## src/rtl/parking_pkg.sv

```systemverilog
// Shared types, timing defaults and width helpers for the parking entry-gate sequencer.
package parking_pkg;

  typedef enum logic [1:0] {
    ST_IDLE  = 2'd0,
    ST_CHECK = 2'd1,
    ST_OPEN  = 2'd2,
    ST_CLOSE = 2'd3
  } gate_state_e;

  localparam int unsigned DEFAULT_N_LANES      = 2;
  localparam int unsigned DEFAULT_OPEN_TIMEOUT = 32;
  localparam int unsigned DEFAULT_CLOSE_CYCLES = 2;

  function automatic int unsigned idx_width(input int unsigned n);
    return (n > 1) ? $clog2(n) : 1;
  endfunction

  // One counter serves both the open-wait and the close-hold phases.
  function automatic int unsigned cnt_width(input int unsigned open_cycles,
                                            input int unsigned close_cycles);
    int unsigned m;
    m = (open_cycles > close_cycles) ? open_cycles : close_cycles;
    if (m < 1) m = 1;
    return $clog2(m + 1);
  endfunction

endpackage

```

## src/rtl/parking_rr_arbiter.sv

```systemverilog
// Combinational round-robin pick: first requesting lane at or after ptr, wrapping.
module parking_rr_arbiter
  import parking_pkg::*;
#(
  parameter int unsigned N_LANES = DEFAULT_N_LANES,
  parameter int unsigned IDX_W   = idx_width(N_LANES)
) (
  input  logic [N_LANES-1:0] req,
  input  logic [IDX_W-1:0]   ptr,
  output logic [N_LANES-1:0] grant,
  output logic [IDX_W-1:0]   idx,
  output logic               valid
);

  always_comb begin
    // NOTE: every output gets a default before the loops, so no path infers a latch.
    grant = '0;
    idx   = '0;
    valid = 1'b0;
    // Lanes at or after the pointer take priority; lower lanes only on wrap.
    for (int i = 0; i < N_LANES; i++) begin
      if (!valid && req[i] && (IDX_W'(i) >= ptr)) begin
        valid    = 1'b1;
        idx      = IDX_W'(i);
        grant[i] = 1'b1;
      end
    end
    for (int i = 0; i < N_LANES; i++) begin
      if (!valid && req[i]) begin
        valid    = 1'b1;
        idx      = IDX_W'(i);
        grant[i] = 1'b1;
      end
    end
  end

endmodule

```

## src/rtl/parking_gate_scheduler.sv

```systemverilog
// Entry-gate sequencer: picks a lane, checks capacity, drives the shared barrier
// and emits one serialised car_entered event per admitted car.
module parking_gate_scheduler
  import parking_pkg::*;
#(
  parameter int unsigned N_LANES      = DEFAULT_N_LANES,
  parameter int unsigned OPEN_TIMEOUT = DEFAULT_OPEN_TIMEOUT,
  parameter int unsigned CLOSE_CYCLES = DEFAULT_CLOSE_CYCLES
) (
  input  logic               clk,
  input  logic               rst_n,
  input  logic [N_LANES-1:0] lane_req,
  input  logic [N_LANES-1:0] lane_is_uni,
  input  logic               parking_open,
  input  logic [31:0]        uni_vacated_space,
  input  logic [31:0]        vacated_space,
  input  logic               car_passed,
  output logic [N_LANES-1:0] lane_grant,
  output logic [N_LANES-1:0] lane_reject,
  output logic               gate_open,
  output logic               car_entered,
  output logic               is_uni_car_entered,
  output logic               busy,
  output logic               timeout_err
);

  localparam int unsigned      IDX_W      = idx_width(N_LANES);
  localparam int unsigned      CNT_W      = cnt_width(OPEN_TIMEOUT, CLOSE_CYCLES);
  localparam logic [CNT_W-1:0] OPEN_LOAD  = CNT_W'(OPEN_TIMEOUT - 1);
  localparam logic [CNT_W-1:0] CLOSE_LOAD = CNT_W'(CLOSE_CYCLES - 1);
  localparam logic [IDX_W-1:0] LAST_LANE  = IDX_W'(N_LANES - 1);

  gate_state_e          state_q, state_d;
  logic [IDX_W-1:0]     rr_ptr_q, rr_ptr_d;
  logic [IDX_W-1:0]     win_q, win_d;
  logic                 uni_q, uni_d;
  logic [CNT_W-1:0]     cnt_q, cnt_d;

  logic [N_LANES-1:0]   lane_grant_q, lane_grant_d;
  logic [N_LANES-1:0]   lane_reject_q, lane_reject_d;
  logic                 gate_open_q, gate_open_d;
  logic                 car_entered_q, car_entered_d;
  logic                 is_uni_car_entered_q, is_uni_car_entered_d;
  logic                 busy_q, busy_d;
  logic                 timeout_err_q, timeout_err_d;

  logic [N_LANES-1:0]   arb_grant;
  logic [IDX_W-1:0]     arb_idx;
  logic                 arb_valid;
  logic                 eligible;
  logic [N_LANES-1:0]   win_onehot;

  parking_rr_arbiter #(
    .N_LANES (N_LANES),
    .IDX_W   (IDX_W)
  ) u_arb (
    .req   (lane_req),
    .ptr   (rr_ptr_q),
    .grant (arb_grant),
    .idx   (arb_idx),
    .valid (arb_valid)
  );

  // University cars may overflow into general space; general cars may not use uni space.
  assign eligible   = parking_open &&
                      ((uni_q && (uni_vacated_space != '0)) || (vacated_space != '0));
  assign win_onehot = N_LANES'(1) << win_q;

  always_ff @(posedge clk or negedge rst_n) begin
    // NOTE: sequential state uses non-blocking assignments so all flops sample pre-edge values.
    if (!rst_n) state_q <= ST_IDLE;
    else        state_q <= state_d;
  end

  always_comb begin
    state_d = state_q;
    case (state_q)
      ST_IDLE:  if (parking_open && arb_valid) state_d = ST_CHECK;
      ST_CHECK: state_d = eligible ? ST_OPEN : ST_IDLE;
      ST_OPEN:  if (car_passed || (cnt_q == '0)) state_d = ST_CLOSE;
      ST_CLOSE: if (cnt_q == '0) state_d = ST_IDLE;
      default:  state_d = ST_IDLE;
    endcase
  end

  always_comb begin
    rr_ptr_d             = rr_ptr_q;
    win_d                = win_q;
    uni_d                = uni_q;
    cnt_d                = cnt_q;
    lane_grant_d         = '0;
    lane_reject_d        = '0;
    gate_open_d          = 1'b0;
    car_entered_d        = 1'b0;
    is_uni_car_entered_d = 1'b0;
    timeout_err_d        = 1'b0;
    busy_d               = (state_d != ST_IDLE);
    case (state_q)
      ST_IDLE: begin
        if (parking_open && arb_valid) begin
          win_d = arb_idx;
          uni_d = |(arb_grant & lane_is_uni);
        end
      end
      ST_CHECK: begin
        rr_ptr_d = (win_q == LAST_LANE) ? '0 : win_q + IDX_W'(1);
        if (eligible) begin
          lane_grant_d = win_onehot;
          gate_open_d  = 1'b1;
          cnt_d        = OPEN_LOAD;
        end else begin
          lane_reject_d = win_onehot;
        end
      end
      ST_OPEN: begin
        // car_passed has priority over an expiring counter in the same cycle.
        if (car_passed) begin
          car_entered_d        = 1'b1;
          is_uni_car_entered_d = uni_q;
          cnt_d                = CLOSE_LOAD;
        end else if (cnt_q == '0) begin
          timeout_err_d = 1'b1;
          cnt_d         = CLOSE_LOAD;
        end else begin
          gate_open_d = 1'b1;
          cnt_d       = cnt_q - CNT_W'(1);
        end
      end
      ST_CLOSE: begin
        if (cnt_q != '0) cnt_d = cnt_q - CNT_W'(1);
      end
      default: ;
    endcase
  end

  always_ff @(posedge clk or negedge rst_n) begin
    if (!rst_n) begin
      rr_ptr_q             <= '0;
      win_q                <= '0;
      uni_q                <= 1'b0;
      cnt_q                <= '0;
      lane_grant_q         <= '0;
      lane_reject_q        <= '0;
      gate_open_q          <= 1'b0;
      car_entered_q        <= 1'b0;
      is_uni_car_entered_q <= 1'b0;
      busy_q               <= 1'b0;
      timeout_err_q        <= 1'b0;
    end else begin
      rr_ptr_q             <= rr_ptr_d;
      win_q                <= win_d;
      uni_q                <= uni_d;
      cnt_q                <= cnt_d;
      lane_grant_q         <= lane_grant_d;
      lane_reject_q        <= lane_reject_d;
      gate_open_q          <= gate_open_d;
      car_entered_q        <= car_entered_d;
      is_uni_car_entered_q <= is_uni_car_entered_d;
      busy_q               <= busy_d;
      timeout_err_q        <= timeout_err_d;
    end
  end

  assign lane_grant         = lane_grant_q;
  assign lane_reject        = lane_reject_q;
  assign gate_open          = gate_open_q;
  assign car_entered        = car_entered_q;
  assign is_uni_car_entered = is_uni_car_entered_q;
  assign busy               = busy_q;
  assign timeout_err        = timeout_err_q;

endmodule

```

## config.mk

```make
export PLATFORM = ihp-sg13g2
export DESIGN_NAME = parking_gate_scheduler
export DESIGN_NICKNAME = d
export VERILOG_FILES = /design/src/rtl/parking_pkg.sv /design/src/rtl/parking_rr_arbiter.sv /design/src/rtl/parking_gate_scheduler.sv
export SDC_FILE = /design/constraint.sdc
export NUM_CORES = 1
export LEC_CHECK = 0
export CAP_MARGIN = 20
export CORE_MARGIN = 25
export CORE_UTILIZATION = 50
export CTS_BUF_LIST = sg13g2_buf_4
export CTS_CLUSTER_DIAMETER = 100
export CTS_CLUSTER_SIZE = 8
export DETAILED_ROUTE_END_ITERATION = 8
export DONT_BUFFER_PORTS = 1
export GPL_TIMING_DRIVEN = 0
export HOLD_SLACK_MARGIN = 0.05
export PLACE_DENSITY = 0.67
export SLEW_MARGIN = 25
export SYNTH_ARGS = -nofsm -noshare
export SYNTH_HDL_FRONTEND = slang
export SYNTH_SLANG_ARGS = --single-unit
```

## constraint.sdc

```tcl
create_clock -name clk -period 2.8 [get_ports clk]
set_input_delay 0.14 -clock clk [delete_from_list [all_inputs] [get_ports clk]]
set_output_delay 0.14 -clock clk [all_outputs]
set_load 0.02 [all_outputs]
```

* After elaboration in Yosys (flattened, before gate mapping)
Index checks and enable logic that the tools add are counted.
Storage, ports and cells: word-level logic and storage cells 79, output and inout port bits 9, flip-flop bits (word level) 20, input bits 72
Operators by class: add/sub/neg operators 2, equal/unequal tests 5, muxes and demuxes 35, shift operators 1, magnitude comparators 1, bitwise gates (word level) 1, reductions and logical operators 22
Operator list (number):
- nonzero test 32 bit | 2
- 2-to-1 mux 6 bit | 4
- 2-to-1 mux 1 bit | 20
- case mux 6 bit (3 select lines) | 1
- 2-to-1 mux 2 bit | 8
- case mux 2 bit (4 select lines) | 1
- logical AND 1 bit | 7
- logical NOT 6 bit | 1
- nonzero test 6 bit | 1
- subtractor 6 x 1 -> 6 bit, second input constant | 1
- == test 2 bit, second input constant | 2
- inequality test 2 bit, second input constant | 2
- logical NOT 1 bit | 3
- AND reduction 3 bit | 1
- nonzero test 3 bit | 1
- AND 2 bit | 1
- == test 2 x 1 -> 1 bit, second input constant | 1
- logical NOT 2 bit | 1
- logical OR 1 bit | 2
- case mux 1 bit (2 select lines) | 1
- AND reduction 2 bit | 1
- nonzero test 2 bit | 1
- OR reduction 2 bit | 1
- left shift 1 x 1 -> 2 bit, first input constant | 1
- other kinds (2) | 2

* Logic depth before layout (Yosys ltp)
Gate-level depths: netlist (run 1).
depth after elaboration 16, mapped depth 6, depth with buffers taken out 5

* Cells and area by module
A second synthesis (run 1) with hierarchy kept.
Second synthesis, totals: cells, all modules 116, area total of the unflattened synthesis 2042.9 µm²
Modules (own cells, without submodules):
- parking_gate_scheduler | cells each 110, seq. area each 979.8 µm², area an instance 1993.9 µm², instances 1
- parking_rr_arbiter | cells each 6, seq. area each 0.0 µm², area an instance 49.0 µm², instances 1

* Worst setup path after synthesis (run 1)
OpenSTA, ideal clock, no wires.
kind register -> register, start register cnt_q[0], end register busy_q, in the netlist busy, path slack 1.836 ns, cell stages (with the launch flop) 6, required time 2.677 ns, library setup time 0.123 ns, period minus slack after synthesis 0.964 ns, buffers on the path 0, arrival time 0.841 ns, cells stage by stage dfrbpq_1 -> or4_1 -> nor4_2 -> nor2b_2 -> nor2b_1 -> o21ai_1
On the way: word-level cells in the longest chain between the ends 5, elaborated cells on any way between the ends 6, those cells by class 3 x mux; 3 x reduce/logical
Ends and longest elaborated chain:
- from (decl) | RTL line parking_gate_scheduler.sv:37 | logic [CNT_W-1:0] cnt_q, cnt_d;
- from (signal assigned) | RTL line parking_gate_scheduler.sv:153 | cnt_q <= cnt_d;
- logical NOT 6 bit * | RTL line parking_gate_scheduler.sv:80, parking_gate_scheduler.sv:81
- logical OR 1 bit | RTL line parking_gate_scheduler.sv:80 | ST_OPEN: if (car_passed || (cnt_q == '0)) state_d = ST_CLOSE;
- 2-to-1 mux 2 bit | RTL line parking_gate_scheduler.sv:80
- case mux 2 bit (4 select lines) * | RTL line parking_gate_scheduler.sv:77 | case (state_q)
- nonzero test 2 bit * | RTL line parking_gate_scheduler.sv:97 | busy_d = (state_d != ST_IDLE);
- net busy_d | RTL line parking_gate_scheduler.sv:44 | logic busy_q, busy_d;
- to (signal assigned) | RTL line parking_gate_scheduler.sv:159 | busy_q <= busy_d;
- to (decl) | RTL line parking_gate_scheduler.sv:44
The timed path passes the listed nets; every way through them passes the cells marked *. A chain may end at the register's enable or synchronous reset.

* Worst setup path after layout (run 1)
start register state_q[1], end register cnt_q[3]
On the way: word-level cells in the longest chain between the ends 3, elaborated cells on any way between the ends 8, those cells by class 5 x eq/ne; 1 x mux; 2 x reduce/logical
Ends and longest elaborated chain:
- from (decl) | RTL line parking_gate_scheduler.sv:33 | gate_state_e state_q, state_d;
- from (signal assigned) | RTL line parking_gate_scheduler.sv:72 | else state_q <= state_d;
- == test 2 bit / == test 2 x 1 -> 1 bit (equally long branches) | RTL line parking_gate_scheduler.sv:98 | case (state_q)
- inequality test 2 bit (no line) / nonzero test 3 bit (equally long branches)
- AND reduction 3 bit (no line)
Parallel ways exist; a longest one is shown, timed or not.

==> flow_summary.toml, run 1 <==
[outcome]
outcome = "finished, final reports clean"

[drt]
firstDrtPassIters = 4
vias_per_cell = 6.92
wirelength_mm = 5.03
drt-wirelength-per-cell_um = 39.0
drc = 0
vias = 893
first_iter_violations = 73
drtAntennaViolNets = 0

[grt]
grt_start_max_net_pins = 21
antenna_found_initial = 0
grt_pass1_vias = 990
grt_usage = 0.0550
grt-ovfl-total = 0
grt_pass1_wl_mm = 7.15

[sta]
worstMarginPinSlew_ns = 0.401
fin_setup_tns_ns = 0
fmax_ghz = 0.827
drv_fanout = 0
skew_ns = 0.00396
rsz0062_at_grt = "no"
setup_violations = 0
drv_slew = 0
slew_headroom = 0.840
post-route-min-period_ns = 1.21
final-hold-violation-count = 0
finalCritPeriodShare = 0.432

[setup_path]
cp_max_fo = 8
cpMaxStageDelayCell = "nand2_1"
crit_path_start_kind = "flop"
crit_path_frequent_cell = "o21ai_1"
max_stage_delay_ns = 0.22
critPathTopFamily = "simple AND/OR/NAND/NOR gates"
crit_buf_inv = 2
criticalPathCategory = "flop to flop"
critPathCaptureType = "flop"
worstPathRequired_ns = 2.86
crit_chain = "buf_4 -> buf_1 -> nor2b_1 -> nand2_1 -> o21ai_1 -> nand3b_1 -> o21ai_1"
crit_arrival_ns = 1.27

[floorplan]
dieWidth_um = 114
rows = 16
ioPinCount = 81
coreArea_mm2 = 0.00380
start_util = 0.532
tapCellCount = 0
die_y_um = 114
die-area_mm2 = 0.0129

[layout]
syn_to_final_growth_pct = 7.17
fillCellCount = 199
fin_nets = 203
drive_gt1_frac = 0.124
antenna_cells = 0
fin_util = 0.570
final_area_mm2 = 0.00217

[worst_hold_path]
min_path_type = "primary input to flop"

[synth]
synth_cell_types = 25
yosys_register_bits = 20
synth_cells = 119
synthFlopType = "dfrbpq_1"
synth_seq_area_share = 0.484
synthesis.area_mm2 = 0.00202
syn_area_per_cell_um2 = 17.0
synthesis.nets = 191
yosysWarnings = 1

[place]
io_buffer_count = 0
hpwl_mm = 4.22
placed_area_mm2 = 0.00203
routabilityCongestion = 0.691

[clock_tree]
cts_buffers = 5
htreeDepth = 2
cts.sinks = 20
clkLatencyLatePin_ns = 0.18
clk_pin_slew_ns = 0.04
hold_buffers = 1
post_cts_resized = 0
clk_path_buf_depth = 2
root_buffer = "buf_4"
cts_setup_buffers = 0
cts_tree = "built"

[power]
p_leak_uw = 0.114
power_density_mw_per_mm2 = 427
ir_drop_mv = 3.70

[job]
cap_viol_max_count = 0
registers in the layout (all words and copies together) (netlist names):
register / count
busy: 1
car_entered: 1
cnt_q: 6
gate_open: 1
is_uni_car_entered: 1
lane_grant: 2
lane_reject: 2
rr_ptr_q: 1
state_q: 2
timeout_err: 1
uni_q: 1
win_q: 1
power by group:
group          switching (uW)  total [uW]  internal [uW]
logic                     112         217            105
registers                64.7         582            518
clock network            61.2         127           65.6
Yosys cell counts (2+ instances only):
| cell type | instances | area share |
|---|---|---|
| nor4_2 | 7 | 0.075 |
| nor3_1 | 2 | 0.0090 |
| and3_1 | 3 | 0.019 |
| inv_1 | 5 | 0.013 |
| nor2b_1 | 4 | 0.018 |
| nor4_1 | 11 | 0.059 |
| nand3_1 | 4 | 0.018 |
| nand2b_1 | 4 | 0.018 |
| o21ai_1 | 14 | 0.063 |
| nand4_1 | 4 | 0.022 |
| nand2_1 | 5 | 0.018 |
| a21oi_1 | 7 | 0.031 |
| dfrbpq_1 | 20 | 0.48 |
| and2_1 | 4 | 0.018 |
| nand3b_1 | 6 | 0.038 |
| nor2_1 | 10 | 0.036 |
cell families after synthesis:
group	count (synthesis)	share of synthesized area
AND/OR/NAND/NOR	69	0.379
AO/OA/AOI/OAI	22	0.100
flip-flops	20	0.484
buffers and inverters	8	0.0359
cell type report:
cell class	count	area, um2	share of cell area
Sequential cell	20	980	0.452
Multi-Input combinational cell	91	971	0.448
Inverter	5	27.2	0.0126
Timing Repair Buffer	5	72.6	0.0335
Clock buffer	5	72.6	0.0335
Buffer	3	45.4	0.0209
through the flow:
stage,setup slack [ns],cells,hold slack (ns),total power [uW]
2_1_floorplan,1.84,119,0.235,745
3_3_place_gp,1.71,119,0.246,786
3_5_place_dp,1.62,120,0.251,796
4_1_cts,1.59,126,0.0561,926
5_1_grt,1.45,129,0.0832,982
6_report,1.59,129,0.0877,926
final timing paths:
path | from | to | slack [ns] | depth (start not counted)
min in group asynchronous | rst_n | cnt_q[3]$_DFFE_PN0P_ | 0.57 | 1
worst min-delay path | car_passed | timeout_err$_DFF_PN0_ | 0.09 | 2
max in group asynchronous | rst_n | lane_grant[1]$_DFF_PN0_ | 2.16 | 1
worst max register to register | state_q[1]$_DFF_PN0_ | cnt_q[3]$_DFFE_PN0P_ | 1.59 | 7
worst min register to register | uni_q$_DFFE_PN0P_ | is_uni_car_entered$_DFF_PN0_ | 0.29 | 1
worst max-delay path | state_q[1]$_DFF_PN0_ | cnt_q[3]$_DFFE_PN0P_ | 1.59 | 7
worst reg2reg max path: stages, from the launching register on:
cell      delay [ns]
dfrbpq_1        0.17
buf_4           0.07
buf_1           0.13
nor2b_1         0.19
nand2_1         0.22
o21ai_1         0.09
nand3b_1        0.11
o21ai_1         0.09
placed cells by master, fill, tap and decap left out, drive strengths merged:
| master | synthesis | final |
|---|---|---|
| and2 | 4 | 4 |
| o21ai | 14 | 14 |
| nand3 | 4 | 4 |
| and3 | 3 | 3 |
| nor4 | 18 | 18 |
| dlygate4sd3 | 0 | 4 |
| a21oi | 7 | 7 |
| inv | 5 | 5 |
| a21o | 1 | 1 |
| or4 | 1 | 1 |
| nor2 | 10 | 10 |
| nor3 | 3 | 3 |
| nor2b | 5 | 5 |
| nand2 | 5 | 5 |
| buf | 3 | 9 |
| nand4 | 4 | 4 |
| or2 | 1 | 1 |
| dfrbpq | 20 | 20 |
| nand2b | 4 | 4 |
| or3 | 1 | 1 |
| nand3b | 6 | 6 |
routing by layer:
layer   vias to the layer above  part of all wire  track usage  routed length (um)
Metal2                      394              0.37        0.101                1860
Metal3                       20              0.61        0.116                3070
Metal5                        -                 0            0                   0
Metal4                        0             0.020            0                 102
Metal1                      479                 -            -                   -
No activity file was read; power rests on OpenSTA's default activity.
==> run 2: changes to the inputs <==
Clock period 2.8 ns to 1.25 ns, I/O delays scaled along.
==> run 2 against run 1 <==
  * Fmax rose by 5.5%
  * Cell area rose by 1.1%
  * Die area did not move
  * Cell count rose by 1.6%
  * Global-route usage rose by 0.065 points
  * Routed wire length fell by 0.68%
  * Via count rose by 1.5%
  * Largest cell class is now multi-input combinational cells
  * Sequential power rose by 130%
  * Combinational power rose by 130%
==> flow_summary.toml, run 2 (synthesis results as in run 1) <==
[outcome]
outcome = "finished, final reports clean"

[clock_tree]
cts.sinks = 20
clk_path_buf_depth = 2
htreeDepth = 2
clkLatencyLatePin_ns = 0.18
clk_pin_slew_ns = 0.04
root_buffer = "buf_4"
cts_tree = "built"
cts_buffers = 5
cts_setup_buffers = 0

[floorplan]
ioPinCount = 81
start_util = 0.532
rows = 16
coreArea_mm2 = 0.00380
dieWidth_um = 114
die-area_mm2 = 0.0129
die_y_um = 114
tapCellCount = 0

[setup_path]
cp-startpoint = "state_q[1]$_DFF_PN0_"
worstPathRequired_ns = 1.32
crit_buf_inv = 3
cpMaxStageDelayCell = "nor2b_1"
crit_chain = "buf_4 -> buf_1 -> nor2b_1 -> o21ai_1 -> buf_1 -> nand3b_1 -> o21ai_1"
cp_max_fo = 8
critPathCaptureType = "flop"
criticalPathCategory = "flop to flop"
worstReg2RegStart = "state_q[1]$_DFF_PN0_"
max_stage_delay_ns = 0.23
crit_path_start_kind = "flop"
critPathTopFamily = "buffers and inverters"
crit_arrival_ns = 1.22

[grt]
antenna_found_initial = 0
grt_usage = 0.0556
grt-ovfl-total = 0
grt_start_max_net_pins = 21
grt_pass1_wl_mm = 7.24
grt_pass1_vias = 1011

[sta]
drv_fanout = 0
fmax_ghz = 0.872
skew_ns = 0.00388
finalCritPeriodShare = 0.917
drv_slew = 0
post-route-min-period_ns = 1.15
slew_headroom = 0.891
fin_setup_tns_ns = 0
layout_setup_ws_ns = 0.103
setup_violations = 0
final-hold-violation-count = 0
worstMarginPinSlew_ns = 0.274

[drt]
wl_metal4_um = 51
wl_metal2_mm = 1.89
drt-wirelength-per-cell_um = 38.2
drtAntennaViolNets = 0
wirelength_mm = 5.00
first_iter_violations = 72
firstDrtPassIters = 4
drc = 0
vias_per_cell = 6.92
vias = 906
wl_metal3_mm = 3.06

[layout]
fin_nets = 205
final_common_cell = "dfrbpq_1"
antenna_cells = 0
top_register = "cnt_q"
final_cell_mix = "dfrbpq_1 (20), o21ai_1 (14), nor2_1 (10), nor4_1 (10), nor4_2 (8)"
drive_gt1_frac = 0.145
largest_reg_flops = 6
syn_to_final_growth_pct = 8.34
final_area_mm2 = 0.00219
fin_util = 0.576

[worst_hold_path]
min_path_type = "primary input to flop"
holdCritStartpoint = "lane_req[1]"

[place]
placed_area_mm2 = 0.00203
io_buffer_count = 0
hpwl_mm = 4.22
routabilityCongestion = 0.691
place_ws_ns = 0.0702

[power]
p_leak_uw = 0.111
power.total_uw = 2090
power_density_mw_per_mm2 = 952
ir_drop_mv = 8.34

[job]
cap_viol_max_count = 0
[run 2: what timing repair did]
action / CTS / global route
resized for setup: 0 / 3
endpoints found under the hold margin: 25 / 0
hold buffers: 3 / 0
endpoints found under the setup margin: 0 / 8
[run 2: path summary, 6_finish.rpt]
kind / to / slack (ns) / cells past startpoint
worst max-delay path: cnt_q[3]$_DFFE_PN0P_ / 0.10 / 7
worst min-delay path: uni_q$_DFFE_PN0P_ / 0.05 / 3
worst max register to register: cnt_q[3]$_DFFE_PN0P_ / 0.10 / 7
worst min register to register: is_uni_car_entered$_DFF_PN0_ / 0.29 / 1
max in group asynchronous: lane_grant[0]$_DFF_PN0_ / 0.32 / 3
min in group asynchronous: timeout_err$_DFF_PN0_ / 0.39 / 1
[run 2: power breakdown]
group / internal (uW) / switching [uW] / total [uW]
logic: 241 / 258 / 500
clock network: 147 / 134 / 281
registers: 1160 / 146 / 1310
total: 1550 / 539 / 2090
[run 2: cell type report]
class / instances / area [um2]
fill: 204 / 1610
sequential: 20 / 980
clock buffer: 5 / 72.6
multi-input combinational: 91 / 989
inverter: 5 / 27.2
buffer: 3 / 45.4
timing repair buffer: 7 / 78.0
[run 2: worst register-to-register path, stage delays in order (launching register included)]
cell and delay [ns]:
dfrbpq_1 0.18, buf_4 0.09, buf_1 0.17, nor2b_1 0.23, o21ai_1 0.08, buf_1 0.15
nand3b_1 0.08, o21ai_1 0.06
[run 2: per-stage QoR]
step	hold WS (ns)	cells
after floorplan	0.157	119
after global placement	0.169	119
after detailed placement	0.173	120
after CTS	0.0590	128
after global routing	0.0626	131
final	0.0542	131
[run 2: per-layer routing]
metal / global-route usage / vias to the layer above / part of all wire
Metal1: - / 481 / -
Metal2: 0.103 / 409 / 0.38
Metal3: 0.117 / 16 / 0.61
Metal4: 0 / 0 / 0.010
Metal5: 0 / - / 0
==> run 3: changes to the inputs <==
Settings changed: CAP_MARGIN 20 to 5, GPL_ROUTABILITY_DRIVEN set to 0, SETUP_SLACK_MARGIN set to 0.3.
==> run 3 against run 2 <==
  * Sequential share of layout area is 3.0 points lower
  * Largest power group unchanged
  * Sequential power hardly changed
  * First-iteration DRC count is 38% higher
  * Utilization is 4.6 points higher
  * Cell area is 8.0% higher
  * Critical endpoint is now cnt_q[0]$_DFFE_PN0P_
  * Clock power is 11% higher
  * Sequential cell count stayed put
  * Register-to-register slack better by 0.11 ns
  * Fmax is 11% higher
  * Combinational power is 23% higher
  * Non-clock buffer count is 13 higher
  * Routed wire length is 6.4% higher
==> flow_summary.toml, run 3 (synthesis results as in run 1) <==
[grt]
grt-ovfl-total = 0
antenna_found_initial = 0
grt_start_max_net_pins = 21
grt_pass1_wl_mm = 7.64
grt_pass1_vias = 1028
grt_usage = 0.0576

[setup_path]
crit_buf_inv = 1
critPathCaptureType = "flop"
worstPathRequired_ns = 1.32
cp_max_fo = 5
crit_chain = "or4_1 -> nor4_2 -> buf_2 -> nor2b_2 -> o21ai_1 -> nand2b_1"
worstReg2RegStart = "cnt_q[1]$_DFFE_PN0P_"
rrSetupSlack_ns = 0.21
crit_path_start_kind = "flop"
critPathTopFamily = "simple AND/OR/NAND/NOR gates"
rr_endpoint = "cnt_q[0]$_DFFE_PN0P_"
crit_arrival_ns = 1.11
cpMaxStageDelayCell = "or4_1"
max_stage_delay_ns = 0.25
criticalPathCategory = "flop to flop"
r2r_cells = 6

[layout]
top_register = "cnt_q"
drive_gt1_frac = 0.252
final-seq-area_um2 = 987
fillCellCount = 195
syn_to_final_growth_pct = 17.0
antenna_cells = 0
fin_nets = 218
multi_input_area_mm2 = 0.00102
final_cell_mix = "dfrbpq_1 (16), o21ai_1 (14), nor4_1 (10), buf_1 (10)"
final_common_cell = "dfrbpq_1"
largest_reg_flops = 6

[place]
place_ws_ns = 0.0873
io_buffer_count = 0
hpwl_mm = 4.25

[clock_tree]
clk_pin_slew_ns = 0.05
clk_path_buf_depth = 2
cts_tree = "built"
cts_buffers = 5
cts.sinks = 20
root_buffer = "buf_4"
clkLatencyLatePin_ns = 0.19
htreeDepth = 2

[drt]
drtAntennaViolNets = 0
firstDrtPassIters = 4
vias = 951
drt-wirelength-per-cell_um = 36.2
drc = 0
wirelength_mm = 5.32
vias_per_cell = 6.47
first_iter_violations = 99

[sta]
layout_setup_ws_ns = 0.213
worstMarginPinSlew_ns = 0.217
rsz0062_at_grt = "yes"
setup_violations = 0
fmax_ghz = 0.964
drv_fanout = 0
slew_headroom = 0.913
final-hold-violation-count = 0
finalCritPeriodShare = 0.830
fin_setup_tns_ns = 0
post-route-min-period_ns = 1.04
skew_ns = 0.00884
drv_slew = 0

[outcome]
outcome = "finished, final reports clean"

[floorplan]
tapCellCount = 0
coreArea_mm2 = 0.00380
die_y_um = 114
dieWidth_um = 114
start_util = 0.532
rows = 16
ioPinCount = 81
die-area_mm2 = 0.0129

[worst_hold_path]
min_path_type = "primary input to flop"
holdCritStartpoint = "lane_req[1]"
whs_path_depth = 3
min_to = "uni_q$_DFFE_PN0P_"

[power]
p_leak_uw = 0.103
ir_drop_mv = 7.67
power_density_mw_per_mm2 = 945

[job]
cap_viol_max_count = 0
==> run 3: cell types whose count changed in the layout (fill, tap and decap cells not counted), moves of 3 or more <==
cell      before  now
buf_1          5   10
buf_2          0    6
dfrbpq_1      20   16
dfrbpq_2       0    4
inv_1          5    8
==> run 3: worst reg2reg max path: cells and delay by family (launching register included) <==
kind	cells	stage delay (ns)
buf+inv	1	0.13
flops	1	0.20
simple gates	4	0.48
compound gates	1	0.11
==> run 3: worst max-delay path by stage <==
stage | start | to | slack, ns | cells past startpoint
6_report | cnt_q[1]$_DFFE_PN0P_ | cnt_q[0]$_DFFE_PN0P_ | 0.21 | 6
5_1_grt | cnt_q[1]$_DFFE_PN0P_ | cnt_q[0]$_DFFE_PN0P_ | 0.13 | 6
4_1_cts | cnt_q[3]$_DFFE_PN0P_ | cnt_q[0]$_DFFE_PN0P_ | 0.21 | 6
3_5_place_dp | state_q[1]$_DFF_PN0_ | gate_open$_DFF_PN0_ | 0.09 | 6
3_3_place_gp | cnt_q[1]$_DFFE_PN0P_ | busy$_DFF_PN0_ | 0.18 | 5
2_1_floorplan | cnt_q[0]$_DFFE_PN0P_ | busy$_DFF_PN0_ | 0.29 | 5
==> run 3: timing repair <==
item	4_1_cts	5_1_grt
setup buffers	5	7
pin swaps	5	12
resized for setup	9	9
hold buffers	4	0
endpoints found under the hold margin	26	0
setup endpoints to repair	13	21
==> run 3: final cells by class <==
class,instances,share of cell area
clock buffer,5,0.0307
buffer,3,0.0199
multi-input combinational,91,0.431
timing repair buffer,20,0.0835
clock inverter,3,0.00690
sequential,20,0.417
inverter,5,0.0115
==> run 3: metrics by stage <==
stage | utilization | total power, uW | instance area [um2] | hold slack [ns] | std cells
2_1_floorplan | - | 1670 | 2020 | 0.157 | 119
3_3_place_gp | 0.532 | 1760 | 2020 | 0.172 | 119
3_5_place_dp | 0.534 | 1790 | 2030 | 0.170 | 120
4_1_cts | 0.594 | 2180 | 2260 | 0.0525 | 137
5_1_grt | 0.623 | 2370 | 2370 | 0.0775 | 147
6_report | 0.623 | 2240 | 2370 | 0.0553 | 147
==> run 3: routing by layer <==
metal / part of all wire / vias up / track usage / routed length (um)
Metal4: 0.0075 / 0 / 0 / 40
Metal5: 0 / - / 0 / 0
Metal2: 0.47 / 429 / 0.127 / 2500
Metal1: - / 510 / - / -
Metal3: 0.52 / 12 / 0.106 / 2780
==> run 3: power breakdown <==
group / internal, uW / switching [uW] / total, uW
logic: 314 / 304 / 617
clock network: 155 / 157 / 312
registers: 1170 / 139 / 1310
